<file path="config.mk">
export PLATFORM = ihp-sg13g2
export DESIGN_NAME = ufifo_flex
export DESIGN_NICKNAME = d
export VERILOG_FILES = /design/src/rtl/ufifo_flex.sv
export SDC_FILE = /design/constraint.sdc
export NUM_CORES = 1
export LEC_CHECK = 0
export ABC_AREA = 1
export ABC_CLOCK_PERIOD_IN_PS = 1400
export BUFFER_PORTS_ARGS = -buffer_cell sg13g2_buf_2
export CAP_MARGIN = 20
export CORE_MARGIN = 35
export CORE_UTILIZATION = 55
export DETAILED_ROUTE_END_ITERATION = 7
export PLACE_DENSITY = 0.8
export SKIP_LAST_GASP = 1
export SYNTH_ARGS = -nofsm -noshare
export SYNTH_HDL_FRONTEND = slang
export SYNTH_SLANG_ARGS = --single-unit
</file>
<file path="constraint.sdc">
create_clock -name i_clk -period 1.4 [get_ports i_clk]
set_clock_uncertainty 0.15 [all_clocks]
set_input_delay 0.14 -clock i_clk [delete_from_list [all_inputs] [get_ports i_clk]]
set_output_delay 0.14 -clock i_clk [all_outputs]
set_load 0.03 [all_outputs]
</file>
<file path="src/rtl/ufifo_flex.sv">
// Parametrised single-clock FIFO with selectable first-word-fall-through
// (FWFT=1) or registered-read (FWFT=0) output, all 2^AWIDTH entries usable.
// Ports:
//   i_clk, i_reset                 clock, synchronous active-high reset
//   i_wr, i_data                   write request and data
//   i_rd                           read request (FWFT=1: pop head, FWFT=0: fetch head)
//   o_data, o_valid                read data and its qualifier
//   i_af_thresh, i_ae_thresh       runtime almost-full / almost-empty thresholds
//   i_err_clr                      clears sticky overflow/underflow flags
//   o_fill, o_full, o_empty        stored entry count and its registered flags
//   o_almost_full, o_almost_empty  live compares of o_fill against the thresholds
//   o_overflow, o_underflow        sticky rejected-write / rejected-read flags
module ufifo_flex #(
    parameter int unsigned WIDTH  = 8,
    parameter int unsigned AWIDTH = 2,
    parameter int unsigned FWFT   = 1
) (
    input  logic              i_clk,
    input  logic              i_reset,
    input  logic              i_wr,
    input  logic [WIDTH-1:0]  i_data,
    input  logic              i_rd,
    output logic [WIDTH-1:0]  o_data,
    output logic              o_valid,
    input  logic [AWIDTH:0]   i_af_thresh,
    input  logic [AWIDTH:0]   i_ae_thresh,
    input  logic              i_err_clr,
    output logic [AWIDTH:0]   o_fill,
    output logic              o_full,
    output logic              o_empty,
    output logic              o_almost_full,
    output logic              o_almost_empty,
    output logic              o_overflow,
    output logic              o_underflow
);

    localparam int unsigned DEPTH = 1 << AWIDTH;
    localparam int unsigned PW    = AWIDTH + 1;

    logic [WIDTH-1:0] mem [DEPTH];
    logic [PW-1:0]    wr_ptr;
    logic [PW-1:0]    rd_ptr;
    logic [PW-1:0]    fill_next;
    logic             w_read;
    logic             w_write;

    // Reads never bypass a same-cycle write; writes to a full FIFO need a paired read.
    assign w_read  = i_rd && !o_empty;
    assign w_write = i_wr && (!o_full || w_read);

    // Next occupancy; simultaneous read and write leave it unchanged.
    always_comb begin
        fill_next = o_fill;
        if (w_write && !w_read) begin
            fill_next = o_fill + PW'(1);
        end else if (w_read && !w_write) begin
            fill_next = o_fill - PW'(1);
        end
    end

    // Pointers, occupancy and full/empty flags, all derived from fill_next.
    always_ff @(posedge i_clk) begin
        if (i_reset) begin
            wr_ptr  <= '0;
            rd_ptr  <= '0;
            o_fill  <= '0;
            o_full  <= 1'b0;
            o_empty <= 1'b1;
        end else begin
            if (w_write) begin
                wr_ptr <= wr_ptr + PW'(1);
            end
            if (w_read) begin
                rd_ptr <= rd_ptr + PW'(1);
            end
            o_fill  <= fill_next;
            o_full  <= (fill_next == PW'(DEPTH));
            o_empty <= (fill_next == '0);
        end
    end

    // Storage array; contents are not reset, pointers make them unreachable.
    always_ff @(posedge i_clk) begin
        if (w_write && !i_reset) begin
            mem[wr_ptr[AWIDTH-1:0]] <= i_data;
        end
    end

    // Sticky error flags; a new error in the clear cycle wins.
    always_ff @(posedge i_clk) begin
        if (i_reset) begin
            o_overflow  <= 1'b0;
            o_underflow <= 1'b0;
        end else begin
            if (i_wr && !w_write) begin
                o_overflow <= 1'b1;
            end else if (i_err_clr) begin
                o_overflow <= 1'b0;
            end
            if (i_rd && !w_read) begin
                o_underflow <= 1'b1;
            end else if (i_err_clr) begin
                o_underflow <= 1'b0;
            end
        end
    end

    // Thresholds are compared live; values above DEPTH naturally pin the flags.
    assign o_almost_full  = (o_fill >= i_af_thresh);
    assign o_almost_empty = (o_fill <= i_ae_thresh);

    generate
        if (FWFT != 0) begin : g_fwft
            // Head word is presented directly from the array.
            always_comb begin
                o_data  = mem[rd_ptr[AWIDTH-1:0]];
                o_valid = !o_empty;
            end
        end else begin : g_reg
            // Registered read: the array read sees the pre-write word on address collision.
            always_ff @(posedge i_clk) begin
                if (i_reset) begin
                    o_data  <= '0;
                    o_valid <= 1'b0;
                end else begin
                    o_valid <= w_read;
                    if (w_read) begin
                        o_data <= mem[rd_ptr[AWIDTH-1:0]];
                    end
                end
            end
        end
    endgenerate

endmodule

</file>
Yosys cells after proc, flatten, opt, wreduce, memory -nomap -nowiden

Memories as Yosys holds them, arrays and structs flattened. A register that Yosys moved wholly into a read port is not among the register bits.
Index checks and enable logic that the tools add are counted.

Equality and inequality tests: 1
$lt $le $gt $ge: 2
Reduce and logical (&&, ||, !) cells: 16
$add $sub $neg: 4
Muxes and demuxes: 9

Operators by type and width:

| kind                                                               | count |
|---|---|
| 3-bit by 1-bit adder with 3-bit output, second input constant      | 3 |
| 1-bit logical AND                                                  | 7 |
| 3-bit two-way mux                                                  | 2 |
| 1-bit zero test                                                    | 5 |
| 1-bit two-way mux                                                  | 5 |
| 2-bit two-way mux                                                  | 2 |
| 2-bit nonzero test                                                 | 2 |
| 3-bit equality test, second input constant                         | 1 |
| 3-bit >= comparator                                                | 1 |
| 3-bit less-or-equal comparator                                     | 1 |
| 3-bit zero test                                                    | 1 |
| 3-bit by 1-bit subtractor with 3-bit output, second input constant | 1 |
| 1-bit logical OR                                                   | 1 |

Input port bits: 19
Bits in registers: 13
Bits in writable memories: 32
Logic and storage cells: 40
Memories kept: 1
Output and inout bits: 18

Memory list:

| name | words | bits a word | read ports | clocked after memory_dff | write ports | line | source |
|---|---|---|---|---|---|---|---|
| mem  | 4     | 8           | 1          | 1                        | 1           | 40   | `logic [WIDTH-1:0] mem [DEPTH];` |

Logic depth before layout (Yosys ltp)

Gate-level depths: netlist of the first run.

Depth after elaboration: 9
Mapped depth: 10
Depth with buffers taken out: 9

Worst setup path after synthesis of the first run

No wires, ideal clock.

Kind: flip-flop to flip-flop
Start point: register o_empty
End point: memory mem[2][0]
Slack: 191 ps
Buffers on the path: 1
Setup time: 126 ps
Required time: 1124 ps
Clock period less this slack: 1209 ps
Cell stages (with the launch flop): 9
Arrival: 933 ps
Path through: dfrbpq_1 > inv_4 > nand2_2 > a21oi_2 > inv_2 > nor3_2 > nand2_2 > buf_8 > o21ai_1

Longest elaborated chain between the ends: 7

Ends and longest elaborated chain:

| item                                    | line | source |
|---|---|---|
| start: declaration                      | 30   | `output logic o_empty,` |
| start signal: assignment                | 78   | `o_empty <= (fill_next == '0);` |
| 1-bit zero test                         | n/a  |  |
| named net o_valid                       | 24   | `output logic o_valid,` |
| 1-bit logical AND                       | 48   | `assign w_read = i_rd && !o_empty;` |
| 1-bit logical OR                        | 49   | `assign w_write = i_wr && (!o_full \|\| w_read);` |
| 1-bit logical AND                       | 49   |  |
| 1-bit logical AND                       | 84   | `if (w_write && !i_reset) begin` |
| 1-bit two-way mux                       | 84   |  |
| 1-bit two-way mux (implied by the code) | 85   | `mem[wr_ptr[AWIDTH-1:0]] <= i_data;` |
| end: declaration                        | 40   |  |

The timed path passes the listed nets, and every way through them passes these cells.

Worst setup path after layout of the first run

Start point: input i_rd
End point: memory mem[3][0]

Longest elaborated chain between the ends: 6

Ends and longest elaborated chain:

| item                                    | line | source |
|---|---|---|
| start: declaration                      | 22   | `input logic i_rd,` |
| 1-bit logical AND                       | 48   |  |
| 1-bit logical OR                        | 49   |  |
| 1-bit logical AND                       | 49   |  |
| 1-bit logical AND                       | 84   |  |
| 1-bit two-way mux                       | 84   |  |
| 1-bit two-way mux (implied by the code) | 85   |  |

Every way passes these cells.

==> reports/results.env, run 1 <==
USE_METAL3_PCT=6.828
CELL_AT_THE_ROOT_OF_THE_CLOCK_TREE='buf_4'
GRT_OVERFLOW=0
ENDPOINT_KIND='flop'
POWER_REPORT.INTERNAL_TOTAL_W=0.002551
WL_MICRONS=7410
FINALSETUPVIOLCOUNT=0
INSERTION_DELAY_PS=220
SINKS_ON_THE_CLOCK_NET=45
YOSYS_WARNINGS=1
REPORT.FINAL.HOLD_VIOL_COUNT=0
PORT-BUFFER-COUNT=36
DIE-WIDTH_MICRONS=154.9
DP_HPWL_MICRONS=5884
HOLD_WS_PS=6.360
WORST-SLEW-PIN-TRANSITION_PS=164.5
POST_SYNTH_MUX_AREA_SHARE_PCT=0
SEQPWRFRAC_PCT=67.1
GLOBAL_ROUTE_WIRE_LENGTH_BEFORE_REPAIR_MICRONS=11360
PATH_BUF_INV=4
DIE_H_MICRONS=154.9
FIRST_GLOBAL_VIAS=1814
DIEAREA_SQ_UM=24000
HTREE_LEVELS=3
SYNTH-COMPOUND-AREA-SHARE_PCT=16.69
YOSYSTOPAREACELLSHARE_PCT=55.59
REMAINING_DRCS=0
SYNTHESIS.AREA_SQ_UM=3966
FINALCRITICALPERIOD_PS=1339
TIMING.MAX_CAP.VIOLATIONS=0
DRV_FANOUT=0
CRIT_CHAIN='dlygate4sd3_1 -> buf_2 -> nand2_2 -> a21oi_2 -> inv_2 -> nor3_2 -> nand2_2 -> buf_1 -> o21ai_1'
DRTPASS1ITERATIONS=4
CLOCK.FMAX_GHz=0.7466
START_UTIL_PCT=59.15
FINAL_MIN_PERIOD_OVER_CLOCK_PERIOD_PCT=95.67
FILLERINSTANCES=325
GRT_ANTENNA_BEFORE_REPAIR=0
MAX_SLEW_VIOLATION_COUNT=0
SYNTH_FF_TYPE='dfrbpq_1'
DR_TOTAL_VIAS=1839
ANTENNA-DIODE-COUNT=0
GROUTE.LAYER.METAL2.USAGE_PCT=10.22
GLOBALROUTEMETAL4UTIL_PCT=0.1835
CELLPOWERDENSITY_nW_PER_UM2=678.1
DETAILED_ROUTE_ITER0_VIOLATIONS=83
POST_SYNTHESIS_SHARE_OF_CELL_AREA_SPENT_ON_AND_OR_NAND_AND_NOR_GATES_PCT=19.49
PATH_CLK_SLEW_PS=40
VIASPERCELL=5.166
GRT_SETUP_UNREPAIRED='false'
TAP-CELL-COUNT=0
SHARE_OF_TOTAL_POWER_IN_COMBINATIONAL_LOGIC_PCT=17.1
CRIT_START_CATEGORY='input pin'
POSTSYNTHREGISTERBITS=45
LARGEST_FAMILY_OF_LOGIC_CELLS_BY_SYNTHESIZED_AREA='simple AND/OR/NAND/NOR gates'
LARGEST_NET_DEGREE_AT_THE_START_OF_GLOBAL_ROUTING=9
COUNT_OF_ANTENNA_VIOLATING_NETS_LEFT_AFTER_DETAILED_ROUTING=0
CLASS_OF_THE_WORST_HOLD_PATH='in -> reg'
SW_FRAC_OF_TOTAL_PCT=21.87
SETUP_TNS_PS=0
TIMING.SLEW.HEADROOM_PCT=93.44
IR_DROP_mV=6.434
PATH_MAX_FANOUT=6
SYNTH-XOR-AREA-SHARE_PCT=0.3660
TRITONCTS='built'
YOSYS.CELL_TYPES.COUNT=24
BOUNDARYPINS=37
PATH_COMMON_CELL='nand2_2'
GP_CONGESTION=0.4934
SYN_INST=255
ROWS=21
CP_SLOWEST_CELL='dlygate4sd3_1'
MAX_STAGE_DELAY_PS=340
POWER_LEAKAGE_nW=141.3
MULTIINPUTGATEAREA_SQ_UM=1450
AREAGROWTHSYNTHTOFINISH_PCT=21.41
SYN_AREA_PER_CELL_SQ_UM=15.55
CORE-AREA_SQ_UM=6706
LAYOUT.NETS=374
MAXIMUM_NUMBER_OF_BUFFERS_FROM_CLOCK_ROOT_TO_SINK=2
SYNTH.LARGEST_AREA_CELL='dfrbpq_1'
GRT_BUSIEST_LAYER='Metal2'
POST-SYNTH-TOP-COUNT-CELL='nand2_1'
RUN_STATUS='complete, no violations'
FRACTION_OF_FINAL_LAYOUT_CELLS_WITH_DRIVE_STRENGTH_GREATER_THAN_1_PCT=17.13
SYNTH.YOSYS.SEQ_AREA_SHARE_PCT=55.59
P_CLK_SHARE_PCT=15.7
ROUTE.DETAILED.WL_PER_INST_MICRONS=20.81
CP_TOP_FAMILY='buffers and inverters'
INSERTED_CLOCK_BUFFERS=9
GRT_USE_TOTAL_PCT=4.218
CP_DATA_REQUIRED_TIME_PS=1340
REG_AREA_SQ_UM=2205
POST_SYNTH_MOST_FREQUENT_CELLS='66 x nand2_1, 45 x dfrbpq_1, 36 x o21ai_1'
CRITICALPATHCATEGORY='in -> reg'
POST_SYNTH_MAIN_AREA_CONTRIBUTORS='dfrbpq_1 56%, nand2_1 12%, o21ai_1 8.2%'
POWER_SWITCHING_W=0.0007142
CRITICAL_PATH_ARRIVAL_PS=1270
==> cell usage in the layout, fill, tap and decap left out <==
cell | synthesis | final
nor3_1 | 6 | 6
xor2_1 | 1 | 1
nor3_2 | 1 | 1
buf_1 | 5 | 8
buf_4 | 1 | 9
nand2b_1 | 3 | 3
nand4_1 | 1 | 1
a21oi_2 | 1 | 1
nor2_1 | 7 | 7
nor2b_1 | 5 | 5
nand2_2 | 3 | 3
inv_1 | 27 | 30
inv_2 | 1 | 1
nand2_1 | 66 | 66
tiehi | 1 | 45
nand3_1 | 5 | 5
a21oi_1 | 21 | 21
nor2_2 | 1 | 1
dfrbpq_1 | 45 | 45
inv_4 | 1 | 1
buf_2 | 2 | 44
dlygate4sd3_1 | 0 | 4
o21ai_1 | 36 | 36
a22oi_1 | 12 | 12
==> state kept, by name (all words and copies together), names as in the netlist, named ones only <==
register and flops:
rd_ptr 2, o_underflow 1, o_overflow 1, o_full 1, o_fill 3, mem 32, wr_ptr 2, o_empty 1
==> final timing paths <==
kind,from,end,slack [ps],depth (start not counted)
max,i_rd,mem[3][0],60,9
min,i_data[4],mem[3][4],6,3
max reg2reg,o_empty,mem[3][0],160,8
min reg2reg,mem[0][3],mem[0][3],140,2
==> metrics by stage <==
step | util, % | total power [W] | setup slack, ps | std cells | instance area (sq um)
CTS | 71.37 | 0.003284 | 43.51 | 354 | 4786
global route | 71.81 | 0.003408 | 3.315 | 356 | 4815
floorplan | - | 0.002573 | 190.9 | 299 | 4286
detailed placement | 68.21 | 0.002765 | 178.3 | 338 | 4574
finish | 71.81 | 0.003265 | 60.57 | 356 | 4815
global placement | 68.21 | 0.002744 | 228.4 | 338 | 4574
==> power groups by stage <==
stage                     Combinational (W)  Clock [W]  Sequential (W)
after detailed placement           0.000550          0         0.00221
final                              0.000559   0.000514         0.00219
after CTS                          0.000560   0.000530         0.00219
after global routing               0.000626   0.000573         0.00221
after global placement             0.000533          0         0.00221
after floorplan                    0.000373          0         0.00220
==> metal layers <==
metal   wire length (microns)  vias up
Metal3                   3222       42
Metal1                      -     1024
Metal2                   3882      773
Metal4                    306        0
Metal5                      0        -
==> worst register-to-register path: stages, from the launching register on <==
cell,delay [ps]
dfrbpq_1,220
inv_4,40
nand2_2,80
a21oi_2,110
inv_2,50
nor3_2,100
nand2_2,90
buf_1,140
o21ai_1,120
==> cell type report <==
type,instances,share of cell area (%)
flip-flops and latches,45,45.78
multi-input cells,169,30.11
repair buffers,56,10.85
tie cells,45,6.782
inverters,29,3.429
clock buffers,9,2.713
clock inverters,3,0.3391
==> what timing repair did <==
item,in CTS,in global routing
hold buffers,4,0
hold endpoints to repair,5,0
endpoints found under the setup margin,0,19
gates resized for setup,0,7
setup buffers,0,2
==> kinds of logic (layout without fill, tap and decap cells) <==
group	Yosys count	after routing
and+or+nand+nor	98	98
xor gates and xnor gates	1	1
AOI/OAI and AO/OA	70	70
DFF	45	45
buffers and inverters	40	97
other	1	45
No activity file was read; power rests on OpenSTA's default activity.
==> inputs of run 2 (changes only) <==
Settings changed: ABC_CLOCK_PERIOD_IN_PS 1400 to 1100, CORE_UTILIZATION 55 to 51, PLACE_DENSITY 0.8 to 0.78.
Clock period 1.4 ns to 1.1 ns, I/O delays scaled along.
==> run 2 against run 1 <==
Effect of this change: the run now ends with setup timing unresolved; utilization up 5.2 points; first-iteration DRC count up 54%; global-route usage up 0.49 points; cell count up 11%; non-clock buffer count up 35; worst hold slack better by 55 ps; critical endpoint is now mem[3][3]; count of clock-buffer cells in the layout up 4.
==> reports/results.env, run 2 (synthesis results as in run 1) <==
RUN_STATUS='complete, but fails checks'
FAILED_CHECKS='setup timing'
PATH_BUF_INV=3
LAYOUT.NETS=409
CP_TOP_FAMILY='simple AND/OR/NAND/NOR gates'
REGTOREGSTARTPOINT='o_empty'
WORST_HOLD_PATH.ENDPOINT='o_fill[0]'
SINKS_ON_THE_CLOCK_NET=45
FINALCRITICALPERIOD_PS=1248
INSERTION_DELAY_PS=230
START_UTIL_PCT=54.30
WORST_HOLD_STARTPOINT='i_reset'
FRACTION_OF_FINAL_LAYOUT_CELLS_WITH_DRIVE_STRENGTH_GREATER_THAN_1_PCT=28.10
DR_TOTAL_VIAS=2096
HOLD-PATH-CELL-COUNT=3
WORST-SLEW-PIN-TRANSITION_PS=146.2
MAX_SLEW_VIOLATION_COUNT=0
DIE_H_MICRONS=158.2
VIASPERCELL=5.306
GLOBAL_ROUTE_WIRE_LENGTH_BEFORE_REPAIR_MICRONS=13080
FINAL_CRITICAL_PATH_SETUP_SLACK_PS=-148.4
R2R_SETUP_SLK_PS=-150
HTREE_LEVELS=3
CP_DATA_REQUIRED_TIME_PS=1060
ROUTE.DETAILED.WL_PER_INST_MICRONS=23.16
CP_NUM_CELLS=9
DP_HPWL_MICRONS=6365
IR_DROP_mV=7.575
MOST-COMMON-LAYOUT-CELLS='53 x nand2_1, 45 x tiehi, 40 x dfrbpq_1'
CP_SLOWEST_CELL='dfrbpq_2'
REPORT.FINAL.HOLD_VIOL_COUNT=0
WL_MICRONS=9147
MAXIMUM_NUMBER_OF_BUFFERS_FROM_CLOCK_ROOT_TO_SINK=2
CELL_AT_THE_ROOT_OF_THE_CLOCK_TREE='buf_4'
FIRST_GLOBAL_VIAS=2021
BOUNDARYPINS=37
AREAGROWTHSYNTHTOFINISH_PCT=41.90
PATH_MAX_FANOUT=6
POWER_LEAKAGE_nW=147.8
FINALSETUPVIOLCOUNT=46
CRIT_START_CATEGORY='flop'
TIMING.MAX_CAP.VIOLATIONS=0
DETAILED_ROUTE_ITER0_VIOLATIONS=128
SETUP_TNS_PS=-3524
DRV_FANOUT=0
TIMING.SLEW.HEADROOM_PCT=94.17
PATH_COMMON_CELL='nand2_2'
STDCELL_COUNT=395
LARGEST_REGISTER_FF_COUNT=32
GRT_SETUP_UNREPAIRED='true'
GP_CONGESTION=0.5116
TAP-CELL-COUNT=0
DIEAREA_SQ_UM=25020
CELLPOWERDENSITY_nW_PER_UM2=797.6
GRT_USE_TOTAL_PCT=4.710
INSERTED_CLOCK_BUFFERS=9
PORT-BUFFER-COUNT=36
PLACE_WORST_SETUP_SLACK_PS=-43.05
CRITICALPATHCATEGORY='reg -> reg'
COUNT_OF_ANTENNA_VIOLATING_NETS_LEFT_AFTER_DETAILED_ROUTING=0
WORSTREG2REGEND='mem[3][3]'
ANTENNA-DIODE-COUNT=0
MAX_STAGE_DELAY_PS=200
CLOCK.FMAX_GHz=0.8010
FINAL_MIN_PERIOD_OVER_CLOCK_PERIOD_PCT=113.5
ROWS=22
CORE-AREA_SQ_UM=7305
PATH_CLK_SLEW_PS=50
DIE-WIDTH_MICRONS=158.2
PLACEDCELLCOUNT=352
DRTPASS1ITERATIONS=4
MOSTFREQUENTLAYOUTCELL='nand2_1'
CLASS_OF_THE_WORST_HOLD_PATH='in -> reg'
GRT_OVERFLOW=0
REMAINING_DRCS=0
CRITICAL_PATH_ARRIVAL_PS=1210
GRT_ANTENNA_BEFORE_REPAIR=0
ENDPOINT_KIND='flop'
LARGEST_NET_DEGREE_AT_THE_START_OF_GLOBAL_ROUTING=9
CRIT_CHAIN='inv_4 -> nand2_2 -> a21oi_2 -> inv_2 -> nor3_2 -> nand2_2 -> buf_2 -> nand2_1 -> o21ai_1'
TRITONCTS='built'
REG2REG_DEPTH=9
==> run 2: power by group <==
part           internal (W)  switching, W
Clock              0.000350      0.000377
Sequential          0.00267      0.000152
Combinational      0.000424      0.000520
==> run 2: cell type report <==
| cell class | instances | area [sq um] |
|---|---|---|
| Clock buffer | 13 | 159.7 |
| Multi-Input combinational cell | 169 | 1579 |
| Clock inverter | 3 | 16.33 |
| Sequential cell | 45 | 2214 |
| Timing Repair Buffer | 91 | 1154 |
| Tie cell | 45 | 326.6 |
| Fill cell | 306 | 1677 |
| Inverter | 29 | 179.6 |
==> run 2: through the flow <==
| step | hold slack (ps) | total power [W] | util (%) | instance area [sq um] |
|---|---|---|---|---|
| 2_1_floorplan | 73.70 | 0.003278 | - | 4293 |
| 3_3_place_gp | 127.9 | 0.003536 | 65.00 | 4748 |
| 3_5_place_dp | 131.1 | 0.003572 | 65.00 | 4748 |
| 4_1_cts | 2.147 | 0.004378 | 72.95 | 5329 |
| 5_1_grt | 59.81 | 0.004664 | 77.05 | 5628 |
| 6_report | 61.70 | 0.004489 | 77.05 | 5628 |
==> run 2: routing by layer <==
layer / wire (microns) / part of all wire, % / vias to the layer above / GRT usage (%)
Metal2: 5163 / 56 / 943 / 12.02
Metal1: - / - / 1103 / -
Metal4: 356 / 3.9 / 0 / 0.1624
Metal3: 3626 / 40 / 50 / 7.189
Metal5: 0 / 0 / - / 0
==> run 2: tightest hold or removal path, cell delays in order <==
cell,delay [ps]
buf_2,80
buf_1,160
a21oi_1,60
==> run 2: worst max path at each step <==
stage | startpoint | endpoint | slack (ps)
2_1_floorplan | o_empty | mem[2][0] | -60
6_report | o_empty | mem[3][3] | -150
3_5_place_dp | o_empty | mem[2][5] | -40
4_1_cts | flop | o_data[2] | -70
3_3_place_gp | o_empty | mem[2][7] | 20
5_1_grt | o_empty | mem[3][3] | -210
==> run 2: what timing repair did <==
item,CTS,global route
endpoints found under the hold margin,35,0
endpoints found under the setup margin,36,51
setup buffers,11,8
hold buffers,13,0
resized for setup,28,36
pin swaps,7,11
